### config.mk
export PLATFORM = asap7
export DESIGN_NAME = mem_dump_reader
export DESIGN_NICKNAME = d
export VERILOG_FILES = /design/src/rtl/mem_dump_pkg.sv /design/src/rtl/mem_dump_fifo.sv /design/src/rtl/mem_dump_reader.sv
export SDC_FILE = /design/constraint.sdc
export NUM_CORES = 1
export LEC_CHECK = 0
export BUFFER_PORTS_ARGS = -buffer_cell BUFx2_ASAP7_75t_R
export CAP_MARGIN = 40
export CORE_MARGIN = 1
export CORE_UTILIZATION = 56
export CORNER = TC
export DETAILED_ROUTE_END_ITERATION = 10
export HOLD_SLACK_MARGIN = 5.0
export PLACE_DENSITY = 0.77
export REMOVE_ABC_BUFFERS = 1
export SKIP_CTS_REPAIR_TIMING = 1
export SLEW_MARGIN = 20
export SYNTH_ARGS = -nofsm -noshare
export SYNTH_HDL_FRONTEND = slang
export SYNTH_SLANG_ARGS = --single-unit
### constraint.sdc
# times in ps, capacitances in fF
create_clock -name clk -period 1670 [get_ports clk]
set_input_delay 167 -clock clk [delete_from_list [all_inputs] [get_ports clk]]
set_output_delay 167 -clock clk [all_outputs]
set_load 1 [all_outputs]
### src/rtl/mem_dump_pkg.sv
// Shared types and default widths for the BRAM dump reader and its output buffer.
package mem_dump_pkg;

  localparam int unsigned MEM_WID      = 1;
  localparam int unsigned MEM_DEPTH    = 8192;
  localparam int unsigned MEM_ADDR_W   = 13;
  localparam int unsigned FIFO_ENTRIES = 4;
  localparam int unsigned FIFO_PTR_W   = 2;
  localparam int unsigned FIFO_CNT_W   = 3;

  typedef enum logic [1:0] {
    IDLE,
    RUN,
    DRAIN
  } state_t;

  typedef struct packed {
    logic [MEM_WID-1:0]    data;
    logic [MEM_ADDR_W-1:0] addr;
    logic                  last;
  } fifo_entry_t;

endpackage

### src/rtl/mem_dump_fifo.sv
// Four-entry synchronous FIFO buffering returned memory words ahead of the output stream.
module mem_dump_fifo
  import mem_dump_pkg::*;
(
  input  logic                  clk,
  input  logic                  reset,
  input  logic                  push,
  input  fifo_entry_t           push_entry,
  input  logic                  pop,
  output fifo_entry_t           head,
  output logic [FIFO_CNT_W-1:0] count
);

  fifo_entry_t           mem_q [FIFO_ENTRIES];
  logic [FIFO_PTR_W-1:0] wptr_q, wptr_d;
  logic [FIFO_PTR_W-1:0] rptr_q, rptr_d;
  logic [FIFO_CNT_W-1:0] count_q, count_d;
  logic                  do_push, do_pop;

  always_comb begin
    do_pop  = pop && (count_q != '0);
    do_push = push && ((count_q != FIFO_CNT_W'(FIFO_ENTRIES)) || do_pop);
    wptr_d  = wptr_q + FIFO_PTR_W'(do_push);
    rptr_d  = rptr_q + FIFO_PTR_W'(do_pop);
    count_d = count_q + FIFO_CNT_W'(do_push) - FIFO_CNT_W'(do_pop);
  end

  always_ff @(posedge clk) begin
    if (!reset) begin
      wptr_q  <= '0;
      rptr_q  <= '0;
      count_q <= '0;
    end else begin
      wptr_q  <= wptr_d;
      rptr_q  <= rptr_d;
      count_q <= count_d;
    end
  end

  // NOTE: storage is deliberately not reset; only slots below count_q are ever presented.
  always_ff @(posedge clk) begin
    if (do_push) mem_q[wptr_q] <= push_entry;
  end

  assign head  = mem_q[rptr_q];
  assign count = count_q;

  a_occupancy : assert property (@(posedge clk) disable iff (!reset)
    count_q <= FIFO_CNT_W'(FIFO_ENTRIES));

endmodule

### src/rtl/mem_dump_reader.sv
// Walks an address window of a 1-cycle-latency block memory and streams {data, addr, last}
// beats on a valid/ready interface with backpressure.
module mem_dump_reader
  import mem_dump_pkg::*;
#(
  parameter int unsigned WID_MEM    = MEM_WID,
  parameter int unsigned DEPTH_MEM  = MEM_DEPTH,
  parameter int unsigned ADDR_W     = MEM_ADDR_W,
  parameter int unsigned FIFO_DEPTH = FIFO_ENTRIES
) (
  input  logic               clk,
  input  logic               reset,
  input  logic               start,
  input  logic [ADDR_W-1:0]  cfg_base,
  input  logic [ADDR_W:0]    cfg_len,
  output logic [ADDR_W-1:0]  raddr,
  input  logic [WID_MEM-1:0] dout,
  output logic               m_valid,
  input  logic               m_ready,
  output logic [WID_MEM-1:0] m_data,
  output logic [ADDR_W-1:0]  m_addr,
  output logic               m_last,
  output logic               busy,
  output logic               done
);

  localparam int unsigned CNT_W = ADDR_W + 1;

  if (WID_MEM != MEM_WID || ADDR_W != MEM_ADDR_W || DEPTH_MEM != (1 << ADDR_W) ||
      FIFO_DEPTH != FIFO_ENTRIES) begin : g_param_check
    $error("mem_dump_reader: unsupported parameter set");
  end

  state_t                state_q, state_d;
  logic [CNT_W-1:0]      issued_q, issued_d;
  logic [CNT_W-1:0]      accepted_q, accepted_d;
  logic [CNT_W-1:0]      len_q, len_d;
  logic [ADDR_W-1:0]     base_q, base_d;
  logic [ADDR_W-1:0]     raddr_q, raddr_d;
  logic                  s1_valid_q, s1_valid_d;
  logic [ADDR_W-1:0]     s1_addr_q, s1_addr_d;
  logic                  s1_last_q, s1_last_d;
  logic                  done_q, done_d;

  logic                  issue;
  logic                  beat_hs;
  logic                  fifo_valid;
  logic [ADDR_W-1:0]     issue_addr;
  logic [FIFO_CNT_W-1:0] fifo_count;
  fifo_entry_t           push_entry;
  fifo_entry_t           head;

  // NOTE: every signal gets a default before the case so no path leaves one unassigned (no latches).
  always_comb begin
    state_d    = state_q;
    issued_d   = issued_q;
    accepted_d = accepted_q;
    len_d      = len_q;
    base_d     = base_q;
    done_d     = 1'b0;

    fifo_valid = (fifo_count != '0);
    beat_hs    = fifo_valid && m_ready;
    issue_addr = base_q + issued_q[ADDR_W-1:0];
    // Reads still in the memory pipeline reserve a FIFO slot so the buffer cannot overflow.
    issue      = (state_q == RUN) && (issued_q < len_q) &&
                 ((fifo_count + FIFO_CNT_W'(s1_valid_q)) < FIFO_CNT_W'(FIFO_DEPTH));

    raddr_d    = issue ? issue_addr : raddr_q;
    s1_valid_d = issue;
    s1_addr_d  = issue_addr;
    s1_last_d  = (issued_q == len_q - CNT_W'(1));

    if (issue)   issued_d   = issued_q + CNT_W'(1);
    if (beat_hs) accepted_d = accepted_q + CNT_W'(1);

    unique case (state_q)
      IDLE: begin
        if (start) begin
          state_d    = RUN;
          base_d     = cfg_base;
          len_d      = (cfg_len == '0) ? CNT_W'(DEPTH_MEM) : cfg_len;
          issued_d   = '0;
          accepted_d = '0;
        end
      end
      RUN: begin
        if (issued_d == len_q) state_d = DRAIN;
      end
      DRAIN: begin
        if (beat_hs && (accepted_q == len_q - CNT_W'(1))) begin
          state_d = IDLE;
          done_d  = 1'b1;
        end
      end
      default: state_d = IDLE;
    endcase
  end

  always_ff @(posedge clk) begin
    if (!reset) begin
      state_q    <= IDLE;
      issued_q   <= '0;
      accepted_q <= '0;
      len_q      <= '0;
      base_q     <= '0;
      raddr_q    <= '0;
      s1_valid_q <= 1'b0;
      s1_addr_q  <= '0;
      s1_last_q  <= 1'b0;
      done_q     <= 1'b0;
    end else begin
      state_q    <= state_d;
      issued_q   <= issued_d;
      accepted_q <= accepted_d;
      len_q      <= len_d;
      base_q     <= base_d;
      raddr_q    <= raddr_d;
      s1_valid_q <= s1_valid_d;
      s1_addr_q  <= s1_addr_d;
      s1_last_q  <= s1_last_d;
      done_q     <= done_d;
    end
  end

  assign push_entry.data = dout;
  assign push_entry.addr = s1_addr_q;
  assign push_entry.last = s1_last_q;

  mem_dump_fifo u_fifo (
    .clk        (clk),
    .reset      (reset),
    .push       (s1_valid_q),
    .push_entry (push_entry),
    .pop        (beat_hs),
    .head       (head),
    .count      (fifo_count)
  );

  // Payload is zeroed while idle so stale buffer slots never reach the sink.
  assign raddr   = raddr_d;
  assign m_valid = fifo_valid;
  assign m_data  = fifo_valid ? head.data : '0;
  assign m_addr  = fifo_valid ? head.addr : '0;
  assign m_last  = fifo_valid && head.last;
  assign busy    = (state_q != IDLE);
  assign done    = done_q;

endmodule

* Word level (Yosys, flattened, before mapping)
Memory sizes are Yosys's and may differ from the RTL's. A register that Yosys moved wholly into a read port is not among the register bits.
Index checks and enable logic that the tools add are counted.
** Word-level totals
- Flip-flop bits (word level) :: 93
- RAM bits :: 60
- Input port bits :: 32
- Output and inout port bits :: 31
- Logic and storage cells :: 67
- Memories :: 1
** Memory list
- u_fifo.mem_q :: words 4, bits a word 15, read ports 1, clocked after Yosys merged registers in 1, wr ports 1, line mem_dump_fifo.sv:14 : fifo_entry_t mem_q [FIFO_ENTRIES];
** Operators by class
- Add/subtract/negate cells :: 9
- $lt $le $gt $ge :: 2
- Equality and inequality tests :: 9
- Multiplexer cells :: 18
- Reductions and logical operators :: 15
** Operators with widths (count)
- 14-bit two-way mux :: 7
- 14-bit equality test :: 3
- 14-bit by 1-bit adder with 14-bit output, second input constant :: 2
- 13-bit two-way mux :: 2
- 14-bit zero test :: 1
- 14-bit less-than comparator :: 1
- 14-bit by 1-bit subtractor with 14-bit output, second input constant :: 1
- 13-bit adder :: 1
- 2-bit two-way mux :: 4
- 1-bit logical AND :: 7
- 3-bit by 1-bit adder with 3-bit output :: 2
- 2-bit case mux with 3 select lines :: 1
- 2-bit by 1-bit adder with 2-bit output :: 2
- 1-bit two-way mux :: 4
- 2-bit inequality test, second input constant :: 2
- 2-bit AND reduction :: 2
- 3-bit less-than comparator, second input constant :: 1
- 3-bit inequality test, second input constant :: 1
- 3-bit AND reduction :: 1
- 3-bit nonzero test :: 1
- 3-bit by 1-bit subtractor with 3-bit output :: 1
- 2-bit by 1-bit equality test with 1-bit output, second input constant :: 1
- 2-bit equality test, second input constant :: 1
- 2-bit zero test :: 1
- 3 further kinds :: 3

* Longest topological paths before layout
Gate-level depths: netlist of the first run.
- Depth in word-level cells :: 7
- Gate-level depth with buffers :: 17
- Depth with buffers taken out :: 16

* Modules after synthesis
A second synthesis of the first run with hierarchy kept.
** Second synthesis, totals
- Cell total of the unflattened synthesis :: 1022
- Area, all modules :: 127.998 um^2
** By module, submodules not included
- mem_dump_reader :: instances 1, cells each 646, area each 81.269 um^2, sequential area each 25.078 um^2
- mem_dump_fifo :: instances 1, cells each 376, area each 46.729 um^2, sequential area each 19.537 um^2

* Worst setup path after synthesis of the first run
Ideal clock, no wire load.
- Path kind :: reg2out
- Start :: reg issued_q[0]
- End :: out raddr[12]
- Data arrival time :: 503.6 ps
- Required time :: 1503.0 ps
- Setup slack :: 999.4 ps
- Stages on the path, launching flop included :: 18
- Buffers on the path :: 1
- Cell sequence :: DFFHQNx1 > BUFx2 > NOR2x1 > FAx1 > INVx1 > FAx1 > INVx1 > FAx1 > MAJx2 > MAJx2 > MAJx2 > MAJx2 > MAJx2 > MAJx2 > MAJx2 > MAJx2 > XNOR2x2 > OA21x2
** Between the ends
- Longest elaborated chain between the ends :: 4
- Elaborated cells between the ends (all ways) :: 5
- Classes of those cells :: add/sub (1); order compare (1); mux (1); reduce/logical (2)
** RTL lines
- start, declared :: line mem_dump_reader.sv:35 : logic [CNT_W-1:0] issued_q, issued_d;
- start signal, assigned :: line mem_dump_reader.sv:114 : issued_q <= issued_d;
- 14-bit less-than comparator :: line mem_dump_reader.sv:66 : issue = (state_q == RUN) && (issued_q < len_q) &&
- 1-bit logical AND (2 in a row) :: line mem_dump_reader.sv:66
- 13-bit two-way mux * :: line mem_dump_reader.sv:69 : raddr_d = issue ? issue_addr : raddr_q;
- end, declared :: line mem_dump_reader.sv:16 : output logic [ADDR_W-1:0] raddr,
Every way passes the cells marked *; elsewhere a longest branch is shown, timed or not.

* Worst setup path after layout of the first run
Same ends and word-level chain as after synthesis.

==> results.yml, run 1 <==
power:
  combPwrFrac_pct: 31.7
  vdd_drop_max_uv: 1159
  p_int_uw: 268.1
  leakagePower_uw: 0.1142
  p_clk_share_pct: 27.0
  power_frac_seq_pct: 41.3
  power.density_nw_per_um2: 2944
  p_sw_uw: 111.4
  switching_share_pct: 29.35
route:
  firstDrtPassIters: 4
  drt-vias-per-instance: 7.236
  dr_total_vias: 7692
  route.detailed.drc: 0
  ant_nets: 0
  wirelength_mm: 2.039
  wl_per_cell_microns: 1.918
  drt-initial-drc-count: 128
setup_path:
  reg2reg_to: "raddr_q[12]"
  worst_path_largest_cell_delay_ps: 92
  regToRegStartpoint: "issued_q[1]"
  cp-end-kind: "primary output"
  crit_type: "reg -> out"
  cp_max_fo: 12
  slowest_stage: "DFFHQNx1"
  arrival_ps: 642
  reg2regPathDepth: 16
  crit_top_cell: "MAJx2"
  worstPathRequired_ps: 1503
  crit_chain: "NOR2x1, FAx1, INVx1, FAx1, INVx1, FAx1, MAJx2, MAJx2, MAJx2, MAJx2, MAJx2, MAJx2, MAJx2, MAJx2, XNOR2x2, OA21x2, BUFx2"
  r2r_slack_ps: 1116
  critPathLaunchType: "register"
timing:
  finalSetupViolCount: 0
  holdWs_ps: 52.57
  post-route-min-period_ps: 809.5
  skew_ps: 5.534
  min_period_over_period_pct: 48.47
  rsz0062_at_grt: "no"
  hold_viol: 0
  setup_slack_ps: 860.5
  tns_ps: 0
  finalMaxSlewViolations: 0
  worst_slew_margin_rel_pct: 36.28
  worstMarginPinSlew_ps: 203.9
  max_freq_ghz: 1.235
grt:
  grt_pass1_wl_mm: 3.333
  grtUsagem2_pct: 19.67
  m4_usage_pct: 2.397
  overflow: 0
  grt_pass1_vias: 7225
  top_usage_layer: "M2"
  grt_usage_pct: 8.999
  grt_start_max_net_pins: 65
  gr-usage-m3_pct: 19.38
clocking:
  root_buffer: "BUFx4"
  cts_tree: "done"
  cts_made_buffers: 17
  htreeDepth: 4
  clock_sinks: 153
  clkLatencyLatePin_ps: 85
  clkTransAtPathRegs_ps: 17
  clock_path_buffers: 2
finish:
  layout_commonest_cell: "DFFHQNx1"
  antennaDiodeCount: 0
  fillers: 1090
  syn2layout_area_growth_pct: 6.903
  final_cell_mix: "152 x DFFHQNx1, 104 x NAND2x1, 83 x INVx1, 70 x AND2x2, 66 x OA211x2"
  nNetsFinal: 978
  multiInputGateArea_sq_um: 67.40
  ff_latch_area_sq_um: 44.63
  drive_above_1_share_pct: 39.37
  final_area_sq_um: 128.9
floorplanning:
  rows: 54
  start_util_pct: 56.53
  fp.coreArea_sq_um: 213.4
  die_h_microns: 16.68
  io_pins: 63
  dieArea_sq_um: 278.1
  die_w_microns: 16.68
synthesis:
  synth_cells: 923
  avgSynthCellArea_sq_um: 0.1307
  synth_cell_type_count: 41
  syn_area_sq_um: 120.6
  synth-main-ff-cell: "DFFHQNx1"
  async_reset_ff_share_pct: 0
  ys_seq_area_share_pct: 36.99
  ys_warn_count: 1
  synth-seq-cells: 153
run_status:
  status: "completed"
placed_design:
  placed_area_sq_um: 123.6
  dp_hpwl_mm: 1.397
  gp_congestion: 0.5553
  dp_slack_ps: 950.7
  port_buffers: 62
hold_path:
  hold_depth: 1
  whs_endpoint: "u_fifo.mem_q[1][10]"
  holdCritPathClass: "reg -> reg"
  worstHoldStart: "u_fifo.mem_q[1][10]"
run:
  cap_viol_max_count: 0
==> layer usage <==
layer  wire length [microns]  up-vias
M1                         -     3145
M5                        47        0
M4                       136       50
M3                      1064      292
M7                         0        -
M6                         0        0
M2                       791     4205
==> cell families (layout without fill, tap and decap cells) <==
kind of cell	Yosys count	count (layout)	share of synthesized area, %
fa+ha+maj	21	21	2.527
xor+xnor	67	67	8.922
buf+inv	148	180	7.120
flops	153	153	36.99
simple gates	317	317	23.80
compound gates	217	217	20.64
==> Yosys cell counts, types with 2 or more instances <==
cell type,n,area share (%)
OR4x1,13,1.1
NAND2x1,104,7.5
AO31x2,2,0.39
AO22x1,6,0.65
AND5x1,7,0.68
OR5x1,3,0.29
INVx1,83,3.0
NOR2x1,16,1.2
XNOR2x2,41,5.5
AND2x2,70,5.1
OA21x2,38,3.2
AO21x1,24,1.7
FAx1,4,0.68
OR3x1,19,1.4
OR2x2,12,0.87
AND3x1,65,4.7
XOR2x2,25,3.3
OAI22x1,3,0.36
AOI211x1,2,0.29
OAI21x1,11,1.1
MAJx2,17,1.8
AO32x1,5,0.48
AND4x1,2,0.17
AOI21x1,54,5.2
BUFx6f,3,0.36
DFFHQNx1,153,37
OA211x2,66,6.4
BUFx2,62,3.7
==> worst max-delay path, delay by kind of cell, from the launching register on <==
family / cells / cell delay [ps]
buffers and inverters: 3 / 59
adders and majority gates: 11 / 310
and+or+nand+nor: 1 / 32
DFF: 1 / 92
AOI/OAI and AO/OA: 1 / 24
xor gates and xnor gates: 1 / 38
==> power by group through the flow <==
stage	clock (uW)	sequential, uW	combinational, uW
2_1_floorplan	0	161	94.6
3_3_place_gp	0	160	120
3_5_place_dp	0	160	121
4_1_cts	103	157	121
5_1_grt	106	158	127
6_report	103	157	120
==> sequential cells by signal (all words and copies together) (netlist names) <==
| register | cells |
|---|---|
| base_q | 13 |
| s1_addr_q | 13 |
| s1_valid_q | 1 |
| u_fifo.wptr_q | 2 |
| issued_q | 14 |
| accepted_q | 14 |
| raddr_q | 13 |
| u_fifo.count | 3 |
| len_q | 14 |
| done | 1 |
| u_fifo.mem_q | 60 |
| u_fifo.rptr_q | 2 |
| state_q | 2 |
| s1_last_q | 1 |
==> worst max path at each step <==
stage	start	endpoint	slack [ps]	cells past startpoint
2_1_floorplan	issued_q[0]	raddr[12]	996	16
5_1_grt	issued_q[0]	raddr[12]	835	17
3_3_place_gp	issued_q[0]	raddr[12]	957	17
3_5_place_dp	issued_q[0]	raddr[12]	951	17
4_1_cts	issued_q[0]	raddr[12]	858	17
6_report	issued_q[0]	raddr[12]	861	17
==> stage by stage <==
step	instances	util (%)	power, uW
after global routing	1063	60.43	390.8
after CTS	1063	60.43	380.8
final	1063	60.43	379.6
after global placement	1031	57.93	280.0
after floorplan	858	-	255.9
after detailed placement	1031	57.93	281.2
==> area by class of cell <==
type	count	area share [%]
Clock inverter	7	0.4863
Clock buffer	25	3.653
Timing Repair Buffer	65	3.709
Multi-Input combinational cell	622	52.28
Inverter	83	2.816
Sequential cell	153	34.61
Tap cell	108	2.443
No activity file was read; power rests on OpenSTA's default activity.
==> run 2: changes to the inputs <==
Settings changed: ABC_AREA set to 1, PLACE_DENSITY 0.77 to 0.76.
Clock period 1670 ps to 770 ps, I/O delays scaled along.
==> results.yml, run 2 <==
synthesis:
  synth_cell_type_count: 44
  ys_warn_count: 1
  synthTopCellsByCount: "153 x DFFHQNx1, 132 x NAND2x1, 107 x OA21x2"
  synth.area.top_cells: "DFFHQNx1 34%, NAND2x1 8.9%, OA21x2 8.4%, NOR2x1 6.7%, AO21x1 6.5%"
  yosys.area_share.simple_pct: 26.42
  ys_seq_area_share_pct: 34.37
  synth-main-ff-cell: "DFFHQNx1"
  synth_most_common_cell: "DFFHQNx1"
  post_synth_xor_area_fraction_pct: 8.245
  avgSynthCellArea_sq_um: 0.1256
  yosys.area.top_type: "DFFHQNx1"
  synth_comb_area_leader: "simple AND/OR/NAND/NOR gates"
  synthAdderAreaFrac_pct: 0.8313
  synth_top_area_share_pct: 34.37
  synth_cells: 1033
  syn_area_sq_um: 129.8
  async_reset_ff_share_pct: 0
  synth_compound_area_share_pct: 22.53
  synth-seq-cells: 153
timing:
  hold_viol: 0
  worstMarginPinSlew_ps: 229.8
  min_period_over_period_pct: 77.89
  holdWs_ps: 15.64
  tns_ps: 0
  post-route-min-period_ps: 599.7
  max_freq_ghz: 1.667
  worst_slew_margin_rel_pct: 28.19
  rsz0062_at_grt: "no"
  finalMaxSlewViolations: 0
  finalSetupViolCount: 0
  skew_ps: 6.099
floorplanning:
  fp.coreArea_sq_um: 229.4
  die_h_microns: 17.22
  die_w_microns: 17.22
  dieArea_sq_um: 296.6
  io_pins: 63
  start_util_pct: 56.57
  rows: 56
finish:
  final_cell_mix: "153 x DFFHQNx1, 132 x NAND2x1, 107 x OA21x2, 99 x NOR2x1, 97 x AO21x1"
  layout_commonest_cell: "DFFHQNx1"
  drive_above_1_share_pct: 33.15
  antennaDiodeCount: 0
  largest_reg_flops: 60
  syn2layout_area_growth_pct: 7.380
  top_register: "u_fifo.mem_q"
  fillers: 1239
  nNetsFinal: 1102
setup_path:
  reg2regPathDepth: 12
  crit_chain: "NOR2x1, FAx1, INVx1, FAx1, INVx1, FAx1, INVx1, AO221x1, AO21x1, AO21x1, AO21x1, AND2x2, OAI21x1, OAI21x1, BUFx2"
  critPathLaunchType: "register"
  crit_type: "reg -> out"
  worstPathRequired_ps: 693
  arrival_ps: 523
  cp_max_fo: 5
  worst_path_largest_cell_delay_ps: 72
  slowest_stage: "DFFHQNx1"
  cp-end-kind: "primary output"
hold_path:
  holdCritPathClass: "in -> reg"
  hold_depth: 2
clocking:
  clkLatencyLatePin_ps: 86
  clock_sinks: 153
  clkTransAtPathRegs_ps: 19
  htreeDepth: 4
  clock_path_buffers: 2
  cts_tree: "done"
  cts_made_buffers: 17
  root_buffer: "BUFx4"
grt:
  grt_pass1_vias: 7835
  top_usage_layer: "M2"
  grtUsagem2_pct: 21.43
  grt_start_max_net_pins: 33
  gr-usage-m3_pct: 19.84
  m4_usage_pct: 2.013
  grt_usage_pct: 9.382
  grt_pass1_wl_mm: 3.674
  overflow: 0
power:
  leakagePower_uw: 0.1248
  power.density_nw_per_um2: 6108
  vdd_drop_max_uv: 2642
route:
  wl_per_cell_microns: 1.878
  drt-initial-drc-count: 117
  ant_nets: 0
  drt-vias-per-instance: 6.903
  route.detailed.drc: 0
  firstDrtPassIters: 3
  dr_total_vias: 8208
  wirelength_mm: 2.233
run:
  cap_viol_max_count: 0
placed_design:
  port_buffers: 62
  dp_hpwl_mm: 1.624
  gp_congestion: 0.5745
run_status:
  status: "completed"
## run 2: cell count changes after synthesis, moves of 13 or more
cell | before | now
BUFx2 | 62 | 42
OA211x2 | 66 | 13
NOR2x1 | 16 | 99
INVx1 | 83 | 96
AND2x2 | 70 | 47
OA21x2 | 38 | 107
NAND2x1 | 104 | 132
AO21x1 | 24 | 97
MAJx2 | 17 | 2
XNOR2x2 | 41 | 8
XOR2x2 | 25 | 50
AND3x1 | 65 | 24
## run 2: path summary, 6_finish.rpt
| kind | startpoint | endpoint | slack [ps] |
|---|---|---|---|
| worst min register to register | u_fifo.mem_q[3][5] | u_fifo.mem_q[3][5] | 65 |
| worst max register to register | u_fifo.count[1] | accepted_q[13] | 274 |
| worst max-delay path | issued_q[0] | raddr[12] | 170 |
| worst min-delay path | cfg_len[4] | len_q[4] | 16 |
## run 2: stage by stage
step / std cells / setup slack (ps) / power (uW) / instance area [sq um] / util, %
2_1_floorplan: 975 / 229.7 / 565.8 / 124.8 / -
3_3_place_gp: 1159 / 261.2 / 620.8 / 133.5 / 58.19
3_5_place_dp: 1159 / 258.4 / 622.9 / 133.5 / 58.19
4_1_cts: 1189 / 165.3 / 855.3 / 139.4 / 60.75
5_1_grt: 1189 / 145.2 / 877.7 / 139.4 / 60.75
6_report: 1189 / 170.3 / 851.3 / 139.4 / 60.75
## run 2: cell families (layout without fill, tap and decap cells)
kind of cell | after synthesis | in the layout
and+or+nand+nor | 358 | 358
AOI/OAI and AO/OA | 286 | 286
buffers and inverters | 164 | 208
DFF | 153 | 153
xor gates and xnor gates | 66 | 66
adders and majority gates | 6 | 6
## run 2: metal layers
layer | share of wire (%) | vias to the layer above | wire length [microns]
M1 | - | 3381 | -
M2 | 41 | 4517 | 914
M3 | 52 | 259 | 1158
M4 | 5.3 | 51 | 118
M5 | 1.9 | 0 | 42
M6 | 0 | 0 | 0
M7 | 0 | - | 0
## run 2: where the power goes
part	total, uW	switching (uW)	internal, uW	leakage [uW]
Clock	237	93.9	143	0.00839
Sequential	331	30.2	300	0.0340
Combinational	283	137	146	0.0824
## run 2: final cells by class
class	instances	area, sq um	share of cell area [%]
Inverter	106	4.899	3.515
Timing Repair Buffer	72	5.395	3.871
Clock inverter	6	0.7436	0.5335
Tap cell	112	3.266	2.343
Clock buffer	24	5.132	3.682
Sequential cell	153	44.61	32.01
Multi-Input combinational cell	716	75.32	54.04
## run 2: worst max-delay path, delay by kind of cell (launching register included)
| kind | cells | cell delay [ps] |
|---|---|---|
| compound gates | 6 | 148 |
| buf+inv | 4 | 83 |
| fa+ha+maj | 3 | 83 |
| flops | 1 | 72 |
| simple gates | 2 | 49 |
